===== config.mk =====
export PLATFORM = asap7
export DESIGN_NAME = rv32i_mem_arbiter
export DESIGN_NICKNAME = d
export VERILOG_FILES = /design/src/rtl/rv32i_pkg.sv /design/src/rtl/rv32i_arb_pick.sv /design/src/rtl/rv32i_mem_arbiter.sv
export SDC_FILE = /design/constraint.sdc
export NUM_CORES = 1
export LEC_CHECK = 0
export ABC_AREA = 1
export BUFFER_PORTS_ARGS = -buffer_cell BUFx4_ASAP7_75t_R
export CAP_MARGIN = 20
export CORE_ASPECT_RATIO = 1.5
export CORE_UTILIZATION = 57
export CORNER = BC
export DETAILED_ROUTE_END_ITERATION = 8
export PLACE_DENSITY = 0.87
export SETUP_SLACK_MARGIN = 20.0
export SLEW_MARGIN = 20
export SYNTH_ARGS = -nofsm -noshare
export SYNTH_HDL_FRONTEND = slang
export SYNTH_SLANG_ARGS = --single-unit

===== constraint.sdc =====
# times in ps, capacitances in fF
create_clock -name clk -period 530 [get_ports clk]
set_input_delay 26.5 -clock clk [delete_from_list [all_inputs] [get_ports clk]]
set_output_delay 26.5 -clock clk [all_outputs]
set_load 1 [all_outputs]

===== src/rtl/rv32i_pkg.sv =====
// rv32i_pkg: shared types for the RV32I memory arbiter.
// FSM state, requester owner and memory command/response bundles.
package rv32i_pkg;

  localparam int XLEN = 32;

  typedef enum logic [1:0] {
    IDLE,
    BUSY_IF,
    BUSY_D,
    RESP
  } arb_state_t;

  typedef enum logic {
    OWN_IF = 1'b0,
    OWN_D  = 1'b1
  } owner_t;

  typedef struct packed {
    logic            we;
    logic [XLEN-1:0] addr;
    logic [XLEN-1:0] wdata;
  } mem_cmd_t;

  typedef struct packed {
    logic            err;
    logic [XLEN-1:0] data;
  } mem_rsp_t;

  function automatic owner_t other_owner(input owner_t o);
    return (o == OWN_IF) ? OWN_D : OWN_IF;
  endfunction

endpackage


===== src/rtl/rv32i_arb_pick.sv =====
// rv32i_arb_pick: two-way request picker for the memory arbiter.
// RV32I_ARB_ROUND_ROBIN_EN: alternate on ties, else data wins.
module rv32i_arb_pick
  import rv32i_pkg::*;
(
  input  logic   if_req,
  input  logic   d_req,
`ifdef RV32I_ARB_ROUND_ROBIN_EN
  input  owner_t last_owner,
`endif
  output logic   pick_valid,
  output owner_t pick_owner
);

  always_comb begin
    pick_valid = if_req | d_req;
    pick_owner = OWN_IF;
    unique case (1'b1)
`ifdef RV32I_ARB_ROUND_ROBIN_EN
      (if_req & d_req):  pick_owner = other_owner(last_owner);
      (d_req & ~if_req): pick_owner = OWN_D;
`else
      d_req:             pick_owner = OWN_D;
`endif
      default:           pick_owner = OWN_IF;
    endcase
  end

endmodule


===== src/rtl/rv32i_mem_arbiter.sv =====
// rv32i_mem_arbiter: fetch/data arbiter onto one memory port.
// RV32I_ARB_ROUND_ROBIN_EN selects round-robin over data-first.
module rv32i_mem_arbiter
  import rv32i_pkg::*;
#(
  parameter int TIMEOUT = 16
) (
  input  logic            clk,
  input  logic            reset,
  input  logic            if_req,
  input  logic [XLEN-1:0] if_addr,
  output logic            if_gnt,
  output logic            if_rvalid,
  output logic            if_err,
  output logic [XLEN-1:0] if_rdata,
  input  logic            d_req,
  input  logic            d_we,
  input  logic [XLEN-1:0] d_addr,
  input  logic [XLEN-1:0] d_wdata,
  output logic            d_gnt,
  output logic            d_rvalid,
  output logic            d_err,
  output logic [XLEN-1:0] d_rdata,
  output logic            mem_req,
  output logic            mem_we,
  output logic [XLEN-1:0] mem_addr,
  output logic [XLEN-1:0] mem_wdata,
  input  logic            mem_ready,
  input  logic [XLEN-1:0] mem_rdata
);

  localparam logic [7:0] WAIT_LAST = 8'(TIMEOUT - 1);

  arb_state_t state;
  owner_t     owner;
  logic [7:0] wait_cnt;
  mem_cmd_t   cmd;
  mem_rsp_t   rsp;
  logic       pick_valid;
  owner_t     pick_owner;
`ifdef RV32I_ARB_ROUND_ROBIN_EN
  owner_t     last_owner;
`endif

  rv32i_arb_pick u_pick (
    .if_req     (if_req),
    .d_req      (d_req),
`ifdef RV32I_ARB_ROUND_ROBIN_EN
    .last_owner (last_owner),
`endif
    .pick_valid (pick_valid),
    .pick_owner (pick_owner)
  );

  assign mem_we    = cmd.we;
  assign mem_addr  = cmd.addr;
  assign mem_wdata = cmd.wdata;

  always_ff @(posedge clk) begin
    if (reset) begin
      state     <= IDLE;
      owner     <= OWN_IF;
      wait_cnt  <= '0;
      cmd       <= '0;
      rsp       <= '0;
      mem_req   <= 1'b0;
      if_gnt    <= 1'b0;
      if_rvalid <= 1'b0;
      if_err    <= 1'b0;
      if_rdata  <= '0;
      d_gnt     <= 1'b0;
      d_rvalid  <= 1'b0;
      d_err     <= 1'b0;
      d_rdata   <= '0;
`ifdef RV32I_ARB_ROUND_ROBIN_EN
      last_owner <= OWN_IF;
`endif
    end else begin
      if_gnt    <= 1'b0;
      if_rvalid <= 1'b0;
      if_err    <= 1'b0;
      if_rdata  <= '0;
      d_gnt     <= 1'b0;
      d_rvalid  <= 1'b0;
      d_err     <= 1'b0;
      d_rdata   <= '0;
      unique case (state)
        IDLE: begin
          if (pick_valid) begin
            owner    <= pick_owner;
            wait_cnt <= '0;
            mem_req  <= 1'b1;
`ifdef RV32I_ARB_ROUND_ROBIN_EN
            last_owner <= pick_owner;
`endif
            if (pick_owner == OWN_D) begin
              state <= BUSY_D;
              d_gnt <= 1'b1;
              cmd   <= '{we: d_we, addr: d_addr, wdata: d_wdata};
            end else begin
              state  <= BUSY_IF;
              if_gnt <= 1'b1;
              cmd    <= '{we: 1'b0, addr: if_addr, wdata: '0};
            end
          end
        end
        BUSY_IF, BUSY_D: begin
          // ready wins over a timeout landing in the same cycle
          if (mem_ready) begin
            state   <= RESP;
            mem_req <= 1'b0;
            cmd     <= '0;
            rsp     <= '{err: 1'b0, data: cmd.we ? '0 : mem_rdata};
          end else if (wait_cnt == WAIT_LAST) begin
            state   <= RESP;
            mem_req <= 1'b0;
            cmd     <= '0;
            rsp     <= '{err: 1'b1, data: '0};
          end else begin
            wait_cnt <= wait_cnt + 8'd1;
          end
        end
        RESP: begin
          state <= IDLE;
          if (owner == OWN_D) begin
            d_rvalid <= 1'b1;
            d_err    <= rsp.err;
            d_rdata  <= rsp.data;
          end else begin
            if_rvalid <= 1'b1;
            if_err    <= rsp.err;
            if_rdata  <= rsp.data;
          end
        end
        default: state <= IDLE;
      endcase
    end
  end

endmodule


==> results.yml <==
logic_synthesis:
  ys_warn_count: 1
  synth_seq_area_share_pct: 45.32
  ys_types: 20
  ys_ff_latch: 180
  synthAdderAreaFrac_pct: 0
  synth_top_cell_by_area: "DFFHQNx1"
  syn_area_per_cell_um2: 0.1189
  synth.area.top_cells: "DFFHQNx1, INVx1, NOR2x1"
  ys.flop_type: "DFFHQNx1"
  synthCells: 974
  syn-cell-area_um2: 115.8
  synth_xor_area_share_pct: 0.1385
  synth_comb_area_leader: "simple AND/OR/NAND/NOR gates"
  synth.top_cell.area_share_pct: 45.32
  async_flop_share_pct: 0
  syn_nets: 1108
  yosys.area_share.simple_pct: 27.33
  synth-compound-area-share_pct: 14.98
job:
  max_cap_violations: 0
worst_setup_path:
  path_common_cell: "NAND2x1"
  start_kind: "register"
  path_cells: "NOR2x2, NAND2x1, OAI21x1, NAND2x1, BUFx3, AO21x1, NOR2x1"
  worst_path_largest_cell_delay_ps: 59
  critPathTopFamily: "simple AND/OR/NAND/NOR gates"
  cp-end-kind: "register"
  crit_path_top_delay_cell: "OAI21x1"
  crit_type: "reg2reg"
  path_buf_inv: 1
  critPathRequiredTime_ps: 583
  crit_arrival_ps: 361
  critPathMaxFanout: 32
  reg2reg_slack_ps: 222
power_and_ir_drop:
  vdd_drop_max_mv: 3.534
  p_leak_nw: 98.68
  power.density_nw_per_um2: 11360
hold_path:
  hold_class: "in2reg"
global_routing:
  grt.overflow.total: 0
  grt_use_m4_pct: 4.534
  top_usage_layer: "M3"
  grt_use_total_pct: 11.54
  first_global_vias: 8574
  grt_pass1_wl_um: 3921
  grtUsagem3_pct: 24.90
  use_m2_pct: 20.78
  grt_max_degree: 68
timing:
  maxSlewViolCount: 0
  worst_pin_slew_ps: 165.1
  period_share_pct: 58.09
  fin_setup_tns_ps: 0
  clock_skew_ps: 5.661
  max-slew-margin-rel_pct: 48.41
  hold_violations: 0
  setup_viol: 0
  min_period_ps: 307.9
  rsz0062_at_grt: "no"
  clock.fmax_ghz: 3.248
cts:
  cts-buffers-inserted: 17
  cts_tree: "done"
  root_buffer: "BUFx4"
  clkSinkCount: 180
  cts_resized: 0
  clk_path_buf_depth: 2
  cts.htree.levels: 4
  path_clk_slew_ps: 14
  cts_hold_buffers: 78
  cts_setup_buffers: 0
  clkLatencyLatePin_ps: 64
route:
  drc: 0
  vias: 8502
  viasPerCell: 5.962
  drtAntennaViolNets: 0
  wire_per_inst_um: 1.711
  firstDrtPassIters: 3
  drt_iter0_markers: 124
  drt-total-wl_um: 2440
floorplanning:
  dieArea_um2: 265.4
  die_h_um: 19.46
  num_rows: 64
  io_pins: 270
  fp.dieW_um: 13.64
  start_util_pct: 57.73
  core_area_um2: 200.6
placement:
  gp_congestion: 0.5650
  dpl-instance-area_um2: 142.6
  port_buffers: 269
  post-dp-hpwl_um: 1698
cells_and_area:
  n_fill_cell: 939
  drive_gt1_share_pct: 38.52
  multiInputGateArea_um2: 49.16
  fin_area_um2: 154.1
  utilization_pct: 76.83
  layout.area.seq_um2: 52.49
  nets: 1420
  area_delta_synth_final_pct: 33.10
  num_antenna_cells: 0
run_status:
  status: "completed"
## sequential cells by signal (all words and copies together), names as in the netlist
signal	count
d_err	1
d_gnt	1
d_rdata	32
d_rvalid	1
if_err	1
if_gnt	1
if_rdata	32
if_rvalid	1
mem_addr	32
mem_req	1
mem_wdata	32
mem_we	1
owner	1
rsp	33
state	2
wait_cnt	8
## layout make-up
cell class	count	area share (%)
clock inverter	8	0.5959
inverter	210	5.969
tap	128	2.421
timing repair buffer	354	21.89
clock buffer	23	3.178
multi-input combinational	523	31.90
sequential	180	34.05
## logic make-up after synthesis
logic type / after synthesis
AND/OR/NAND/NOR: 352
buffers and inverters: 271
flip-flops: 180
AO/OA/AOI/OAI: 170
XOR/XNOR: 1
## layer usage
metal	wire length, um	vias to the layer above
M4	216	187
M1	-	3576
M6	0	0
M3	1281	473
M7	0	-
M5	188	0
M2	753	4266
## through the flow
| stage | total power [W] | hold WS (ps) | std cells | worst slack, ps |
|---|---|---|---|---|
| floorplan | 0.001184 | 39.73 | 974 | 334.0 |
| global placement | 0.001281 | 41.68 | 1316 | 209.2 |
| detailed placement | 0.001287 | 42.55 | 1316 | 207.8 |
| CTS | 0.001755 | 2.151 | 1425 | 225.6 |
| global route | 0.001800 | 0.2344 | 1426 | 207.1 |
| finish | 0.001752 | 2.514 | 1426 | 222.1 |
## power by group
group / internal, W / switching [W]
logic: 0.000247 / 0.000343
clock network: 0.000270 / 0.000198
registers: 0.000645 / 0.0000493
total: 0.00116 / 0.000590
## path summary, 6_finish.rpt
| kind | cells past startpoint | start | endpoint |
|---|---|---|---|
| setup / recovery | 7 | wait_cnt[0]$_SDFFE_PP0P_ | rsp[20]$_SDFFE_PP0P_ |
| hold / removal | 4 | if_addr[0] | mem_addr[0]$_SDFFE_PP0P_ |
| setup reg to reg | 7 | wait_cnt[0]$_SDFFE_PP0P_ | rsp[20]$_SDFFE_PP0P_ |
| hold reg to reg | 1 | rsp[12]$_SDFFE_PP0P_ | d_rdata[12]$_SDFF_PP0_ |
## cell usage in the layout (no fill, tap or decap), types with 6 or more instances in the layout
| cell type | count |
|---|---|
| OA21x2 | 14 |
| BUFx4 | 270 |
| BUFx2 | 80 |
| INVx1 | 209 |
| BUFx10 | 16 |
| NOR2x1 | 100 |
| AND4x1 | 45 |
| AO21x1 | 78 |
| DFFHQNx1 | 180 |
| AOI21x1 | 73 |
| AND2x2 | 96 |
| BUFx3 | 6 |
| AND3x1 | 28 |
| NAND2x1 | 78 |
## worst register-to-register path, stage by stage, from the launching register on
cell,delay [ps]
DFFHQNx1,53
NOR2x2,20
NAND2x1,14
OAI21x1,60
NAND2x1,57
BUFx3,50
AO21x1,36
NOR2x1,8
## synth_stat cells, drive strengths merged, types with 5 or more instances
| cell type | number |
|---|---|
| INV | 210 |
| BUF | 61 |
| AOI21 | 73 |
| OA21 | 14 |
| AND4 | 45 |
| AND3 | 28 |
| AO21 | 78 |
| NAND2 | 78 |
| NOR2 | 102 |
| OAI21 | 5 |
| AND2 | 96 |
| DFFHQN | 180 |
No activity file was read; power rests on OpenSTA's default activity.
